==> config.mk <==
export PLATFORM = asap7
export DESIGN_NAME = uart_tx_cfg
export DESIGN_NICKNAME = d
export VERILOG_FILES = /design/src/rtl/uart_pkg.sv /design/src/rtl/uart_baud_gen.sv /design/src/rtl/uart_tx_cfg.sv
export SDC_FILE = /design/constraint.sdc
export NUM_CORES = 1
export LEC_CHECK = 0
export BUFFER_PORTS_ARGS = -buffer_cell BUFx2_ASAP7_75t_R
export CORE_MARGIN = 1.5
export CORE_UTILIZATION = 55
export CORNER = TC
export CTS_BUF_LIST = BUFx2_ASAP7_75t_R BUFx4_ASAP7_75t_R BUFx8_ASAP7_75t_R
export CTS_CLUSTER_SIZE = 10
export DETAILED_ROUTE_END_ITERATION = 7
export PLACE_DENSITY = 0.74
export REMOVE_ABC_BUFFERS = 1
export SLEW_MARGIN = 20
export SYNTH_ARGS = -nofsm -noshare
export SYNTH_HDL_FRONTEND = slang
export SYNTH_HIERARCHICAL = 1
export SYNTH_MINIMUM_KEEP_SIZE = 0
export SYNTH_SLANG_ARGS = --single-unit
==> constraint.sdc <==
# times in ps, capacitances in fF
create_clock -name clk -period 760 [get_ports clk]
set_clock_uncertainty 5 [all_clocks]
set_input_delay 114 -clock clk [delete_from_list [all_inputs] [get_ports clk]]
set_output_delay 114 -clock clk [all_outputs]
set_load 2 [all_outputs]
==> src/rtl/uart_pkg.sv <==
// Shared UART definitions: parity modes and FSM state encoding.
// Used by the transmitter and the receiver.
package uart_pkg;

  localparam logic [1:0] PAR_NONE = 2'b00;
  localparam logic [1:0] PAR_EVEN = 2'b01;
  localparam logic [1:0] PAR_ODD  = 2'b10;

  typedef enum logic [2:0] {
    ST_IDLE,
    ST_START,
    ST_DATA,
    ST_PARITY,
    ST_STOP
  } uart_state_e;

  // Mode 11 is reserved and behaves like PAR_NONE.
  function automatic logic par_enabled(input logic [1:0] mode);
    return (mode == PAR_EVEN) || (mode == PAR_ODD);
  endfunction

endpackage

==> src/rtl/uart_baud_gen.sv <==
// Loadable baud down-counter: bit_tick fires on the last cycle of each bit period.
// clr parks the counter at 0 so it never free-runs between frames.
module uart_baud_gen #(
  parameter int DIV_W = 16
) (
  input  logic             clk,
  input  logic             rst_n,
  input  logic             clr,
  input  logic             load,
  input  logic             en,
  input  logic [DIV_W-1:0] div,
  output logic             bit_tick
);

  logic [DIV_W-1:0] cnt_q;

  always_ff @(posedge clk or negedge rst_n) begin
    if (!rst_n)         cnt_q <= '0;
    else if (clr)       cnt_q <= '0;
    else if (load)      cnt_q <= div;
    else if (en) begin
      if (cnt_q == '0)  cnt_q <= div;
      else              cnt_q <= cnt_q - DIV_W'(1);
    end
  end

  assign bit_tick = en && (cnt_q == '0);

endmodule

==> src/rtl/uart_tx_cfg.sv <==
// Runtime-configurable UART transmitter with valid/ready intake and frame-done pulse.
// Frame config is captured at acceptance so the line is immune to later input changes.
module uart_tx_cfg
  import uart_pkg::*;
#(
  parameter int DATA_W = 8,
  parameter int DIV_W  = 16
) (
  input  logic              clk,
  input  logic              rst_n,
  input  logic              enable_tx,
  input  logic [DIV_W-1:0]  baud_div,
  input  logic [1:0]        parity_mode,
  input  logic              two_stop,
  input  logic [DATA_W-1:0] d_in,
  input  logic              tx_send,
  output logic              tx_ready,
  output logic              txd,
  output logic              sending,
  output logic              tx_done
);

  localparam int IDX_W = $clog2(DATA_W);
  localparam logic [IDX_W-1:0] LAST_IDX = IDX_W'(DATA_W - 1);

  uart_state_e       state_q, state_d;
  logic [DATA_W-1:0] shreg_q, shreg_d;
  logic [IDX_W-1:0]  bit_idx_q, bit_idx_d;
  logic              stop_idx_q, stop_idx_d;
  logic              txd_q, txd_d;
  logic [DIV_W-1:0]  div_q;
  logic              par_en_q, par_bit_q, two_stop_q;
  logic              accept, tick, frame_end;

  assign tx_ready = rst_n && (state_q == ST_IDLE) && enable_tx;
  assign accept   = tx_send && tx_ready;
  assign sending  = (state_q != ST_IDLE);
  assign txd      = txd_q;
  assign tx_done  = frame_end;

  uart_baud_gen #(.DIV_W(DIV_W)) u_baud (
    .clk      (clk),
    .rst_n    (rst_n),
    .clr      (frame_end),
    .load     (accept),
    .en       (sending),
    .div      (accept ? baud_div : div_q),
    .bit_tick (tick)
  );

  always_ff @(posedge clk or negedge rst_n) begin
    if (!rst_n) begin
      state_q    <= ST_IDLE;
      shreg_q    <= '0;
      bit_idx_q  <= '0;
      stop_idx_q <= 1'b0;
      txd_q      <= 1'b1;
    end else begin
      state_q    <= state_d;
      shreg_q    <= shreg_d;
      bit_idx_q  <= bit_idx_d;
      stop_idx_q <= stop_idx_d;
      txd_q      <= txd_d;
    end
  end

  // Parity is resolved from d_in at intake; the shifter only carries data bits.
  always_ff @(posedge clk or negedge rst_n) begin
    if (!rst_n) begin
      div_q      <= '0;
      par_en_q   <= 1'b0;
      par_bit_q  <= 1'b0;
      two_stop_q <= 1'b0;
    end else if (accept) begin
      div_q      <= baud_div;
      par_en_q   <= par_enabled(parity_mode);
      par_bit_q  <= (parity_mode == PAR_ODD) ? ~(^d_in) : (^d_in);
      two_stop_q <= two_stop;
    end
  end

  // txd_d is the level for the next bit, loaded on the tick that ends the current one.
  always_comb begin
    state_d    = state_q;
    shreg_d    = shreg_q;
    bit_idx_d  = bit_idx_q;
    stop_idx_d = stop_idx_q;
    txd_d      = txd_q;
    frame_end  = 1'b0;
    case (state_q)
      ST_IDLE: begin
        txd_d = 1'b1;
        if (accept) begin
          state_d    = ST_START;
          shreg_d    = d_in;
          bit_idx_d  = '0;
          stop_idx_d = 1'b0;
          txd_d      = 1'b0;
        end
      end
      ST_START: begin
        if (tick) begin
          state_d = ST_DATA;
          txd_d   = shreg_q[0];
          shreg_d = shreg_q >> 1;
        end
      end
      ST_DATA: begin
        if (tick) begin
          if (bit_idx_q == LAST_IDX) begin
            if (par_en_q) begin
              state_d = ST_PARITY;
              txd_d   = par_bit_q;
            end else begin
              state_d = ST_STOP;
              txd_d   = 1'b1;
            end
          end else begin
            bit_idx_d = bit_idx_q + IDX_W'(1);
            txd_d     = shreg_q[0];
            shreg_d   = shreg_q >> 1;
          end
        end
      end
      ST_PARITY: begin
        if (tick) begin
          state_d = ST_STOP;
          txd_d   = 1'b1;
        end
      end
      ST_STOP: begin
        if (tick) begin
          if (two_stop_q && !stop_idx_q) begin
            stop_idx_d = 1'b1;
          end else begin
            state_d   = ST_IDLE;
            frame_end = 1'b1;
          end
        end
      end
      default: begin
        state_d = ST_IDLE;
        txd_d   = 1'b1;
      end
    endcase
  end

endmodule

==> impl_results.md, run 1 <==
* Total global routing overflow at 0
* Cells after Synth at 314
* H-tree levels at 2
* Critical path fanouts, max at 9
* Placer Congestion at 0.5408
* # fillers at about 470
* Final Hold Viols at 0
* Die X at 12.06 um
* Synth cell types at 37
* Core Area at about 80 um2
* Ys async rst share at 100.0%
* Initial Util at 56.20%
* Drt wl/cell at 1.767 um
* Post-CTS resize count at 0
* Worst Setup End Kind: output pin
* Vias per cell at 6.796
* P_leak at about 43 nW
* Hold Buf Count CTS at 0
* Final ANT Viol Nets at 0
* Nets at 420
* Final slew viol count at 0
* Seq/Total Area, Yosys at a little over two fifths
* Tightest Pin Transition at between 150 and 200 ps
* Sinks on Clock Net at 51
* Status: finished clean
* Clock transition at path regs at ~47 ps
* Syn_area_per_cell at ~0.14 um2
* Worst-Skew Late Latency at 59 ps
* First-pass DRT Iterations at 4
* Post-DP HPWL at 581.6 um
* IO Count at 35
* Largest net degree at the start of global routing at between 50 and 60
* DRT iter0 DRCs at 82
* Synth warn at 33
* CTS Buf Count at 5
* Highest achievable clock rate at roughly 1900 MHz
* Layout cell share with drive strength beyond 1 at a little under 30%
* Worst path required time at about 640 ps
* Worst setup SP type: flop
* Row count at 33
* Max Cap Viol at 0
* Kind of critical path: reg -> out
* RSZ-0062 raised after global routing: no
* Drt drc at 0
* Max_slew headroom at 49.68%
* Most frequent cells in the layout: DFFASRHQNx1, TIEHIx1, BUFx2, NAND2x1, INVx1
* Period utilization at roughly 70%
* Setup ws final at 234.5 ps
* Worst Setup Slack post-DPL at 278.8 ps
* Area Growth Syn to Fin at 12.56%
* GRT Util Overall at 6.807%
* Hold Crit Class: reg -> reg
* Post-CTS setup repair buffer count at 0
* Post-Route WL at 804 um
* Max VDD drop at 0.0006413 V
* Routed via count at about 3000
* Pwr dens at between 2000 and 2500 nW/um2
* CTS tree: built
* WP data arrival at 407 ps
* # diodes at 0
* Clock root cell: BUFx2
* Synthesized area at 45.15 um2
* Final setup TNS at 0 ps
* Minimum clock period after layout at 525.5 ps
* Die Y at 12.06 um
* Final setup violation count at 0
* Clock buffer depth at 2
* Number of port buffers at 34
* Number of global-route vias before repair at between 2000 and 3000
* Post-synthesis register bit count at 51
* First-pass GRT wire length at 1354 um
* Die area at 145.4 um2
* Main synth FF type: DFFASRHQNx1
[layer usage]
layer  track usage (%)  up-vias  routed length (um)
M3               12.55      145                 372
M4               1.919       24                  73
M1                   -     1193                   -
M6                   0        0                   0
M2               17.13     1730                 338
M5               1.754        0                  20
M7                   0        -                   0
[worst max-delay path, stage by stage, from the launching register on]
cell and delay [ps]:
DFFASRHQNx1 88, AND5x2 60, AND4x1 61, AND3x1 58, AND4x1 50, BUFx2 28
[sequential cells by signal (all words and copies together), names as in the netlist]
| name | flops |
|---|---|
| two_stop_q | 1 |
| u_baud/cnt_q | 16 |
| state_q | 3 |
| bit_idx_q | 3 |
| shreg_q | 8 |
| div_q | 16 |
| par_bit_q | 1 |
| stop_idx_q | 1 |
| txd | 1 |
| par_en_q | 1 |
[cell usage after synthesis, types with 3 or more instances]
cell type	instances	area, um2
XOR2x2	3	0.4811
AND3x2	3	0.3062
OR3x1	14	1.225
NOR2x1	16	1.400
BUFx2	9	0.6561
BUFx3	3	0.2624
BUFx4f	3	0.3499
AND2x2	7	0.6124
AO32x1	8	0.9331
OA211x2	10	1.166
OA21x2	17	1.735
OAI21x1	3	0.3499
NAND2x1	26	2.274
AOI21x1	17	1.983
AND3x1	21	1.837
OR2x2	11	0.9623
AO22x1	3	0.3937
INVx1	24	1.050
AND4x1	10	1.021
XNOR2x2	11	1.764
AO21x1	22	1.925
DFFASRHQNx1	51	19.33
[worst paths after layout]
kind,start,to,slack (ps),cells past startpoint
worst max-delay path,u_baud/cnt_q[0]$_DFFE_PN0P_,tx_done,234,5
worst min-delay path,shreg_q[5]$_DFFE_PN0P_,shreg_q[5]$_DFFE_PN0P_,50,1
worst max register to register,u_baud/cnt_q[0]$_DFFE_PN0P_,u_baud/cnt_q[14]$_DFFE_PN0P_,270,7
worst min register to register,shreg_q[5]$_DFFE_PN0P_,shreg_q[5]$_DFFE_PN0P_,50,1
max in group asynchronous,rst_n,txd$_DFFE_PN1P_,586,2
min in group asynchronous,rst_n,div_q[9]$_DFF_PN0_,91,2
[power breakdown]
group	switching, mW	internal (mW)
Combinational	0.00585	0.00559
Sequential	0	0.0597
Clock	0.0246	0.00863
[per-stage QoR]
stage | hold slack [ps] | area [um2] | utilization [%] | cells | power [mW]
global placement | 51.94 | 50.32 | 62.62 | 448 | 0.07348
global route | 51.65 | 50.83 | 63.26 | 455 | 0.1074
floorplan | 50.05 | 45.74 | - | 346 | 0.06854
finish | 49.81 | 50.83 | 63.26 | 455 | 0.1045
detailed placement | 52.65 | 50.32 | 62.62 | 448 | 0.07354
CTS | 49.66 | 50.83 | 63.26 | 455 | 0.1047
[layout make-up]
type / count / area [um2] / share of cell area, %
clock buffer: 6 / 0.4374 / 0.8606
inverter: 25 / 1.108 / 2.180
multi-input combinational: 219 / 23.07 / 45.38
tap: 66 / 1.925 / 3.787
tie: 51 / 2.231 / 4.389
sequential: 51 / 19.33 / 38.04
timing repair buffer: 36 / 2.654 / 5.221
clock inverter: 1 / 0.07290 / 0.1434
[cells by family after synthesis]
group                      count (synthesis)  share of synthesized area (%)
and+or+nand+nor                          121                          25.96
AOI/OAI and AO/OA                         83                          19.86
DFF                                       51                          42.82
buffers and inverters                     42                          5.909
xor gates and xnor gates                  14                          4.973
other                                      2                         0.1937
adders and majority gates                  1                         0.2906
Note: power is estimated with default switching activity, not from simulation.
==> inputs of run 2 (changes only) <==
- PLACE_DENSITY: 0.74 -> 0.77
- clock period: 760 -> 440 ps (I/O delays scaled with it)
==> run 2 against run 1 <==
First-iteration DRC count grew 13%. Via count increased by 3.8%. Flip-flop and latch count unchanged. Die area did not move. Global-route usage increased by 0.22 points. Design area is 1.6% higher. Critical path depth is 4 higher. Setup slack got worse by 220 ps. Combinational power grew 73%. Sequential share of layout area down 0.61 points. Register-to-register slack worse by 250 ps. Power increased by 79%.
==> impl_results.md, run 2 (synthesis gave the netlist of run 1 again) <==
* Critical path fanouts, max at 11
* Die area at about 150 um2
* Worst Setup SP: u_baud/cnt_q[1]$_DFFE_PN0P_
* Busiest grt layer: M2
* Post-DP HPWL at a little over 600 um
* Final setup TNS at 0 ps
* GR Layer Usage M2 at between 10% and 20%
* Final Hold Viols at 0
* Fin cells at 463
* Total power at about 0.19 mW
* GRT M4 Usage at 1.811%
* CTS Buf Count at 5
* Post-Route WL at 839 um
* Post-CTS setup repair buffer count at 0
* # fillers at 450
* Post-CTS resize count at 0
* Clock buffer depth at 2
* Drt drc at 0
* Clock root cell: BUFx2
* H-tree levels at 2
* Hold Buf Count CTS at 0
* CTS tree: built
* Worst path required time at 494 ps
* Sw Share at around 29%
* M3 Use GR at 13.91%
* Initial Util at 56.20%
* Sinks on Clock Net at 51
* Max Cap Viol at 0
* Highest achievable clock rate at 2372 MHz
* Minimum clock period after layout at approximately 420 ps
* # diodes at 0
* Routed via count at about 3200
* RSZ-0062 raised after global routing: no
* Register share of total power at 55.1%
* Largest net degree at the start of global routing at 53
* Worst-Skew Late Latency at between 50 and 60 ps
* DRT iter0 DRCs at 93
* Dpl cells at 455
* Status: finished clean
* Layout cell share with drive strength beyond 1 at 30.73%
* Most frequent cells in the layout: DFFASRHQNx1, TIEHIx1, BUFx2, NAND2x1, INVx1
* WP data arrival at 476 ps
* Reg-to-Reg Start: u_baud/cnt_q[1]$_DFFE_PN0P_
* Pwr dens at approximately 3600 nW/um2
* Row count at 33
* Area Growth Syn to Fin at 14.40%
* Worst Setup End Kind: flop
* GRT Util Overall at ~7.0%
* Nets at 427
* Max VDD drop at approximately 0.0018 V
* Clock transition at path regs at 48 ps
* IO Count at 35
* First-pass GRT wire length at 1385 um
* Number of port buffers at 34
* Min-delay src: two_stop
* Die Y at ~12 um
* Kind of critical path: reg -> reg
* P_leak at 44.36 nW
* Period utilization at 95.82%
* Final ANT Viol Nets at 0
* Hold slack at approximately 14 ps
* Core Area at 80.35 um2
* Tightest Pin Transition at 170.4 ps
* Placer Congestion at 0.5622
* Psw at 0.05360 mW
* Combinational group share of total power at 10.6%
* Worst setup SP type: flop
* Final slew viol count at 0
* Hold Crit Class: in -> reg
* Max_slew headroom at 46.74%
* Largest regs: div_q (16), u_baud/cnt_q (16), shreg_q (8)
* Internal power at 0.1336 mW
* Clock power share at 34.3%
* Die X at approximately 12 um
* Number of global-route vias before repair at 2929
* Final setup violation count at 0
* Total global routing overflow at 0
* Drt wl/cell at 1.812 um
* First-pass DRT Iterations at 4
* Vias per cell at 6.935
-- run 2: cell types whose count changed in the layout (fill, tap and decap cells not counted), sizes merged --
cell	change
BUF	+7
INV	+1
-- run 2: layout make-up --
cell class / instances / area [um2] / area share (%)
clock buffer: 6 / 0.5395 / 1.044
clock inverter: 2 / 0.1312 / 0.2540
inverter: 25 / 1.108 / 2.145
multi-input combinational: 219 / 23.12 / 44.76
sequential: 51 / 19.33 / 37.43
tap: 66 / 1.925 / 3.726
tie: 51 / 2.231 / 4.318
timing repair buffer: 43 / 3.266 / 6.322
-- run 2: worst paths after layout --
check | endpoint | slack (ps) | cells after the start
worst max-delay path | u_baud/cnt_q[1]$_DFFE_PN0P_ | 18 | 9
worst min-delay path | two_stop_q$_DFFE_PN0P_ | 14 | 2
worst max register to register | u_baud/cnt_q[1]$_DFFE_PN0P_ | 18 | 9
worst min register to register | shreg_q[6]$_DFFE_PN0P_ | 49 | 1
max in group asynchronous | txd$_DFFE_PN1P_ | 300 | 2
min in group asynchronous | div_q[9]$_DFF_PN0_ | 43 | 2
-- run 2: layer usage --
| layer | up-vias | routed length (um) | share of wire, % |
|---|---|---|---|
| M1 | 1208 | - | - |
| M2 | 1795 | 329 | 39 |
| M3 | 180 | 413 | 49 |
| M4 | 26 | 70 | 8.3 |
| M5 | 2 | 26 | 3.1 |
| M6 | 0 | 0 | 0 |
| M7 | - | 0 | 0 |
-- run 2: power by group through the flow --
stage	combinational (mW)	sequential, mW	clock [mW]
after global routing	0.0210	0.103	0.0692
after CTS	0.0198	0.103	0.0649
after detailed placement	0.0198	0.107	0
after floorplan	0.0111	0.107	0
after global placement	0.0197	0.107	0
final	0.0199	0.103	0.0643
-- run 2: critical path, cell delays in order, from the launching register on --
cell and delay [ps]:
DFFASRHQNx1 86, AND5x2 55, AND4x1 40, AND3x1 30, AND4x1 46, OR2x2 36
NOR2x1 37, INVx1 38, AOI21x1 18, OR3x1 31
-- run 2: per-stage QoR --
step / worst slack (ps) / instance area [um2] / util (%)
after floorplan: -41.57 / 45.74 / -
after global placement: 26.10 / 50.93 / 63.38
after detailed placement: 19.62 / 50.93 / 63.38
after CTS: 14.37 / 51.60 / 64.22
after global routing: 4.007 / 51.66 / 64.29
final: 18.38 / 51.66 / 64.29
